[src/rtl/icache_fetch_if.sv]
// rtl/icache_fetch_if.sv - instruction queue and memory bus bundle for icache_fetch
//
// Ports (signals)
//   is_exception_from_rob  flush from the ROB
//   is_empty_from_iq       0 = fetch request valid at pc_from_iq
//   pc_from_iq             word-aligned fetch address
//   is_hit_to_iq           one-cycle pulse, instr_to_iq valid
//   instr_to_iq            fetched instruction word
//   mem_din                memory read byte, one cycle after mem_a
//   mem_a                  memory byte address
//   mem_wr                 memory write enable, always 0
// Modports: slave = cache side, master = requester/memory side.

interface icache_fetch_if #(
    parameter int PcWidth = 32
);
    logic               is_exception_from_rob;
    logic               is_empty_from_iq;
    logic [PcWidth-1:0] pc_from_iq;
    logic               is_hit_to_iq;
    logic [31:0]        instr_to_iq;
    logic [7:0]         mem_din;
    logic [PcWidth-1:0] mem_a;
    logic               mem_wr;

    modport slave (
        input  is_exception_from_rob,
        input  is_empty_from_iq,
        input  pc_from_iq,
        input  mem_din,
        output is_hit_to_iq,
        output instr_to_iq,
        output mem_a,
        output mem_wr
    );

    modport master (
        output is_exception_from_rob,
        output is_empty_from_iq,
        output pc_from_iq,
        output mem_din,
        input  is_hit_to_iq,
        input  instr_to_iq,
        input  mem_a,
        input  mem_wr
    );
endinterface

[src/rtl/icache_fetch.sv]
// rtl/icache_fetch.sv - direct-mapped instruction cache fetch unit
//
// One 32-bit word per line, 2**IndexWidth lines. A request seen in IDLE is
// looked up immediately; a hit pulses is_hit_to_iq on the next cycle, a miss
// reads the word byte by byte (little-endian) from memory, fills the line and
// then pulses. Every pulse is followed by two HOLD cycles that ignore requests.
//
// Ports
//   clk  system clock, rising edge
//   rst  asynchronous active-low reset
//   bus  icache_fetch_if.slave: flush, IQ request/response, memory byte port

module icache_fetch #(
    parameter int IndexWidth = 6,
    parameter int PcWidth    = 32
) (
    input  logic          clk,
    input  logic          rst,
    icache_fetch_if.slave bus
);

    localparam int Lines    = 2 ** IndexWidth;
    localparam int TagWidth = PcWidth - IndexWidth - 2;

    typedef enum logic [1:0] {
        ST_IDLE  = 2'd0,
        ST_FETCH = 2'd1,
        ST_HOLD  = 2'd2
    } state_e;

    state_e             state_q, state_d;
    // Counts byte slots while in FETCH (0..4) and hold cycles in HOLD (0..1).
    logic [2:0]         cnt_q, cnt_d;
    logic [PcWidth-1:0] pc_q, pc_d;
    logic [31:0]        buf_q, buf_d;
    logic               hit_q, hit_d;
    logic [31:0]        instr_q, instr_d;
    logic [Lines-1:0]   valid_q, valid_d;

    // Data and tag storage carry no reset; only the valid bits matter.
    logic [31:0]         data_mem [Lines];
    logic [TagWidth-1:0] tag_mem  [Lines];

    logic                  line_we;
    logic [31:0]           line_wdata;
    logic [IndexWidth-1:0] req_idx;
    logic [TagWidth-1:0]   req_tag;
    logic [IndexWidth-1:0] fill_idx;
    logic [TagWidth-1:0]   fill_tag;
    logic                  lookup_hit;

    assign req_idx    = bus.pc_from_iq[IndexWidth+1:2];
    assign req_tag    = bus.pc_from_iq[PcWidth-1:IndexWidth+2];
    assign fill_idx   = pc_q[IndexWidth+1:2];
    assign fill_tag   = pc_q[PcWidth-1:IndexWidth+2];
    assign lookup_hit = valid_q[req_idx] && (tag_mem[req_idx] == req_tag);

    always_comb begin
        state_d    = state_q;
        cnt_d      = cnt_q;
        pc_d       = pc_q;
        buf_d      = buf_q;
        hit_d      = 1'b0;
        instr_d    = instr_q;
        valid_d    = valid_q;
        line_we    = 1'b0;
        line_wdata = buf_q;

        if (bus.is_exception_from_rob) begin
            // Flush wins over everything, including a same-cycle request and
            // the final fill edge, so the target line is never written.
            state_d = ST_IDLE;
            cnt_d   = '0;
        end else begin
            case (state_q)
                ST_IDLE: begin
                    if (!bus.is_empty_from_iq) begin
                        pc_d  = bus.pc_from_iq;
                        cnt_d = '0;
                        if (lookup_hit) begin
                            hit_d   = 1'b1;
                            instr_d = data_mem[req_idx];
                            state_d = ST_HOLD;
                        end else begin
                            state_d = ST_FETCH;
                        end
                    end
                end
                ST_FETCH: begin
                    // mem_din lags the address by one cycle, so slot k holds
                    // the byte for pc+k-1.
                    case (cnt_q)
                        3'd1:    buf_d[7:0]   = bus.mem_din;
                        3'd2:    buf_d[15:8]  = bus.mem_din;
                        3'd3:    buf_d[23:16] = bus.mem_din;
                        3'd4:    buf_d[31:24] = bus.mem_din;
                        default: ;
                    endcase
                    if (cnt_q == 3'd4) begin
                        line_we           = 1'b1;
                        line_wdata        = buf_d;
                        valid_d[fill_idx] = 1'b1;
                        hit_d             = 1'b1;
                        instr_d           = buf_d;
                        state_d           = ST_HOLD;
                        cnt_d             = '0;
                    end else begin
                        cnt_d = cnt_q + 3'd1;
                    end
                end
                ST_HOLD: begin
                    if (cnt_q == 3'd1) begin
                        state_d = ST_IDLE;
                        cnt_d   = '0;
                    end else begin
                        cnt_d = cnt_q + 3'd1;
                    end
                end
                default: begin
                    state_d = ST_IDLE;
                    cnt_d   = '0;
                end
            endcase
        end
    end

    always_ff @(posedge clk or negedge rst) begin
        if (!rst) begin
            state_q <= ST_IDLE;
            cnt_q   <= '0;
            pc_q    <= '0;
            buf_q   <= '0;
            hit_q   <= 1'b0;
            instr_q <= '0;
            valid_q <= '0;
        end else begin
            state_q <= state_d;
            cnt_q   <= cnt_d;
            pc_q    <= pc_d;
            buf_q   <= buf_d;
            hit_q   <= hit_d;
            instr_q <= instr_d;
            valid_q <= valid_d;
        end
    end

    always_ff @(posedge clk) begin
        if (line_we) begin
            data_mem[fill_idx] <= line_wdata;
            tag_mem[fill_idx]  <= fill_tag;
        end
    end

    // Address is issued for the first four FETCH cycles only; it derives from
    // reset flops, so it drops to zero as soon as reset or a flush lands.
    assign bus.mem_a        = ((state_q == ST_FETCH) && (cnt_q < 3'd4))
                              ? (pc_q + PcWidth'(cnt_q)) : '0;
    assign bus.mem_wr       = 1'b0;
    assign bus.is_hit_to_iq = hit_q;
    assign bus.instr_to_iq  = instr_q;

endmodule

[src/flat_wrapper.sv]
// flat-port wrapper written by rule: the top's interface ports become plain ports
module icache_fetch_flat 
#(
    parameter int IndexWidth = 6,
    parameter int PcWidth    = 32
)
  (clk, rst, bus_is_exception_from_rob, bus_is_empty_from_iq, bus_pc_from_iq, bus_mem_din, bus_is_hit_to_iq, bus_instr_to_iq, bus_mem_a, bus_mem_wr);
  icache_fetch_if #(.PcWidth(PcWidth)) bus_i ();
  input  logic clk;
  input  logic rst;
  input wire logic [$bits(bus_i.is_exception_from_rob)-1:0] bus_is_exception_from_rob;
  input wire logic [$bits(bus_i.is_empty_from_iq)-1:0] bus_is_empty_from_iq;
  input wire logic [$bits(bus_i.pc_from_iq)-1:0] bus_pc_from_iq;
  input wire logic [$bits(bus_i.mem_din)-1:0] bus_mem_din;
  output wire logic [$bits(bus_i.is_hit_to_iq)-1:0] bus_is_hit_to_iq;
  output wire logic [$bits(bus_i.instr_to_iq)-1:0] bus_instr_to_iq;
  output wire logic [$bits(bus_i.mem_a)-1:0] bus_mem_a;
  output wire logic [$bits(bus_i.mem_wr)-1:0] bus_mem_wr;
  assign bus_i.is_exception_from_rob = bus_is_exception_from_rob;
  assign bus_i.is_empty_from_iq = bus_is_empty_from_iq;
  assign bus_i.pc_from_iq = bus_pc_from_iq;
  assign bus_i.mem_din = bus_mem_din;
  assign bus_is_hit_to_iq = bus_i.is_hit_to_iq;
  assign bus_instr_to_iq = bus_i.instr_to_iq;
  assign bus_mem_a = bus_i.mem_a;
  assign bus_mem_wr = bus_i.mem_wr;
  icache_fetch #(.IndexWidth(IndexWidth), .PcWidth(PcWidth)) u_core (.clk(clk), .rst(rst), .bus(bus_i));
endmodule
[config.mk]
export PLATFORM = asap7
export DESIGN_NAME = icache_fetch_flat
export DESIGN_NICKNAME = d
export VERILOG_FILES = /design/src/rtl/icache_fetch_if.sv /design/src/rtl/icache_fetch.sv /design/src/flat_wrapper.sv
export SDC_FILE = /design/constraint.sdc
export NUM_CORES = 2
export LEC_CHECK = 0
export ABC_AREA = 1
export BUFFER_PORTS_ARGS = -buffer_cell BUFx3_ASAP7_75t_R
export CAP_MARGIN = 20
export CORE_UTILIZATION = 50
export CORNER = TC
export DETAILED_ROUTE_END_ITERATION = 8
export GPL_TIMING_DRIVEN = 0
export PLACE_DENSITY = 0.68
export SLEW_MARGIN = 20
export SYNTH_ARGS = -nofsm -noshare
export SYNTH_HDL_FRONTEND = slang
export SYNTH_SLANG_ARGS = --single-unit
[constraint.sdc]
# times in ps, capacitances in fF
create_clock -name clk -period 600 [get_ports clk]
set_input_delay 30 -clock clk [delete_from_list [all_inputs] [get_ports clk]]
set_output_delay 30 -clock clk [all_outputs]
set_load 1 [all_outputs]
==> summary.md <==
| Metric | Value |
|---|---|
| Startpoint types | input port |
| Slew HR | 0.169 |
| Leading area contributor after synthesis | DFFHQNx1 |
| Final antenna-violating net count | 0 |
| PwrDens | 6700 nW/um^2 |
| Worst-Skew Late Latency | 148 ps |
| Area contributors post-synth | DFFHQNx1 (39%), AO21x1 (20%), NOR2x1 (15%) |
| Routed vias/inst | 11.0 |
| CTS tree | built |
| Initial DRC count | 8489 |
| # diodes | 0 |
| Overall Power | 19.1 mW |
| IO Port Bufs | 103 |
| Ys async rst share | 0.0443 |
| Number of global-route vias before repair | 181000 |
| Fin crit period | 657 ps |
| Reg clk slew, reported paths | 20 ps |
| Clk sink count | 3750 |
| Synth Instances | 21400 |
| WHS | 24.8 ps |
| WP data required | 730 ps |
| CP Max Fanout | 10 |
| GR Overflow Total | 0 |
| LEAKAGE | 2530 nW |
| WL M2 | 35.6 mm |
| Root Buffer | BUFx16f |
| Worst Path Class, Setup | input port to flop |
| First-pass GRT wire length | 185 mm |
| Synthesis Warnings | 1 |
| Max-slew violations | 0 |
| Final HPWL DP | 107 mm |
| # DRC | 0 |
| Top cells by count, synth | AO21x1 (6235), NOR2x1 (4477), DFFHQNx1 (3584) |
| Site Rows | 270 |
| Status | complete, but fails checks |
| Final Util | 0.535 |
| Sequential area share after synthesis | 0.415 |
| Ys flop type | DFFHQNx1 |
| I/O pin total | 110 |
| Max VDD drop | 4270 uV |
| CP Capture Type | flop |
| Arr. time, crit path | 787 ps |
| Die Ht | 75.1 um |
| Number of H-tree levels | 4 |
| Die Width | 75.1 um |
| DIE AREA | 5640 sq um |
| Netlist cell types | 43 |
| Final instance area | 2850 sq um |
| Routed Wire Length | 153 mm |
| Failing checks | negative setup slack |
| HP Class | input port to flop |
| Synthesized flop and latch total | 3750 |
| Yosys top cell area share | 0.391 |
| Number of max-cap violations | 0 |
| CTS Buf Count | 202 |
| Initial Util | 0.502 |
| DP Area | 2710 sq um |
| Maximum clock rate | 1.52 GHz |
| Final hold vios | 0 |
| M4 Wirelength | 44.0 mm |
| Core area | 5330 sq um |
| Tcrit/Tclk final | 1.10 |
| Total Nets Final | 22200 |
| TritonRoute pass-1 iters | 8 |
| Worst Max-Slew Pin Slew | 266 ps |
| Fraction of layout cells with a size suffix above 1 | 0.157 |
| Mapped Avg Cell Area | 0.125 sq um |
| Clk buf depth | 4 |
| M3 Wirelength | 57.1 mm |
| Via count | 256000 |
| Routed wire per std cell | 6.63 um |
| RSZ-0062 raised after global routing | true |
| GRT Total Usage | 0.309 |
| GPL Wtd Cong | 0.821 |
| Cell area after synthesis | 2670 sq um |
| Area delta synth->final | 6.65% |
| Cell with the most instances after synthesis | AO21x1 |
| Worst Skew | 18.4 ps |
| Final setup violation count | 84 |
| Final worst slack | -57.0 ps |
| Largest net degree at the start of global routing | 53 |
==> final timing paths <==
kind	from	endpoint	slack, ps	depth (start not counted)
setup / recovery	bus_pc_from_iq[2]	u_core.bus.instr_to_iq[22]	-57	15
hold / removal	bus_mem_din[0]	u_core.buf_q[0]	25	8
setup reg to reg	u_core.state_q[0]	u_core.tag_mem[5][3]	-16	9
hold reg to reg	u_core.valid_q[13]	u_core.valid_q[13]	57	1
max in group asynchronous	rst	u_core.valid_q[34]	385	11
min in group asynchronous	rst	u_core.pc_q[0]	30	9
==> final cells by class <==
type / instances / area [sq um]
Tap cell: 812 / 23.7
Fill cell: 27700 / 2480
Tie cell: 167 / 7.30
Multi-Input combinational cell: 14500 / 1360
Clock inverter: 50 / 4.71
Inverter: 1055 / 46.4
Sequential cell: 3750 / 1110
Clock buffer: 321 / 110
Timing Repair Buffer: 389 / 31.5
Buffer: 2089 / 163
==> timing repair <==
| action | in CTS | in global routing |
|---|---|---|
| hold buffers | 265 | 0 |
| setup buffers | 14 | 5 |
| pin swaps | 13 | 11 |
| setup endpoints to repair | 64 | 54 |
| endpoints found under the hold margin | 289 | 0 |
| gates resized for setup | 26 | 8 |
==> metrics by stage <==
step | cells | setup TNS (ps) | setup WS (ps)
6_report | 23100 | -1847 | -57.0
5_1_grt | 23100 | -1075 | -75.7
4_1_cts | 23100 | -1188 | -80.4
3_5_place_dp | 22500 | -3808 | -151
3_3_place_gp | 22500 | -3789 | -151
2_1_floorplan | 21600 | 0 | 79.5
==> sequential cells by signal, indices dropped and copies added (netlist names) <==
name,count
u_core.bus.is_hit_to_iq,1
u_core.pc_q,32
u_core.state_q,2
u_core.valid_q,64
u_core.data_mem,2048
u_core.cnt_q,3
u_core.tag_mem,1536
u_core.bus.instr_to_iq,32
u_core.buf_q,32
==> worst max-delay path, cell delays in order <==
cell	delay (ps)
BUFx6f	17
INVx4	31
BUFx3	37
BUFx3	55
BUFx3	59
BUFx2	81
BUFx3	66
BUFx2	86
AO21x1	39
AO21x1	31
AO221x1	46
AOI21x1	17
AO21x1	38
NAND3x1	30
NAND2x2	10
==> kinds of logic after synthesis <==
kind of cell             share of synthesized area
AND/OR/NAND/NOR                              0.202
AO/OA/AOI/OAI                                0.305
XOR/XNOR                                  0.000120
buffers and inverters                       0.0785
adder cells (fa/ha/maj)                   0.000125
other                                    0.0000327
flip-flops                                   0.415
==> layer usage <==
layer	vias to the layer above	part of all wire	global-route usage
M1	71900	-	-
M2	130000	0.23	0.544
M3	39800	0.37	0.495
M4	10900	0.29	0.364
M5	2944	0.083	0.142
M6	108	0.025	0.0233
M7	-	0.00053	0.000165
==> placed cells by master (no fill, tap or decap), drive strengths merged, types with 14 or more instances in the layout <==
cell type,n
TIEHI,166
NAND2,597
DFFHQN,3584
NOR2,4477
AOI21,835
OAI22,14
NAND3,166
OAI21,1055
DFFASRHQN,166
AND3,275
OR2,249
AO22,34
AO21,6235
AND2,131
OA21,186
INV,1103
BUF,2799
OA211,28
AOI211,98
OR3,77
==> report_power, final <==
part / switching (mW) / internal (mW)
sequential: 0.0711 / 7.44
clock: 2.94 / 4.10
combinational: 3.41 / 1.15
Power figures use the tool's default switching activity.
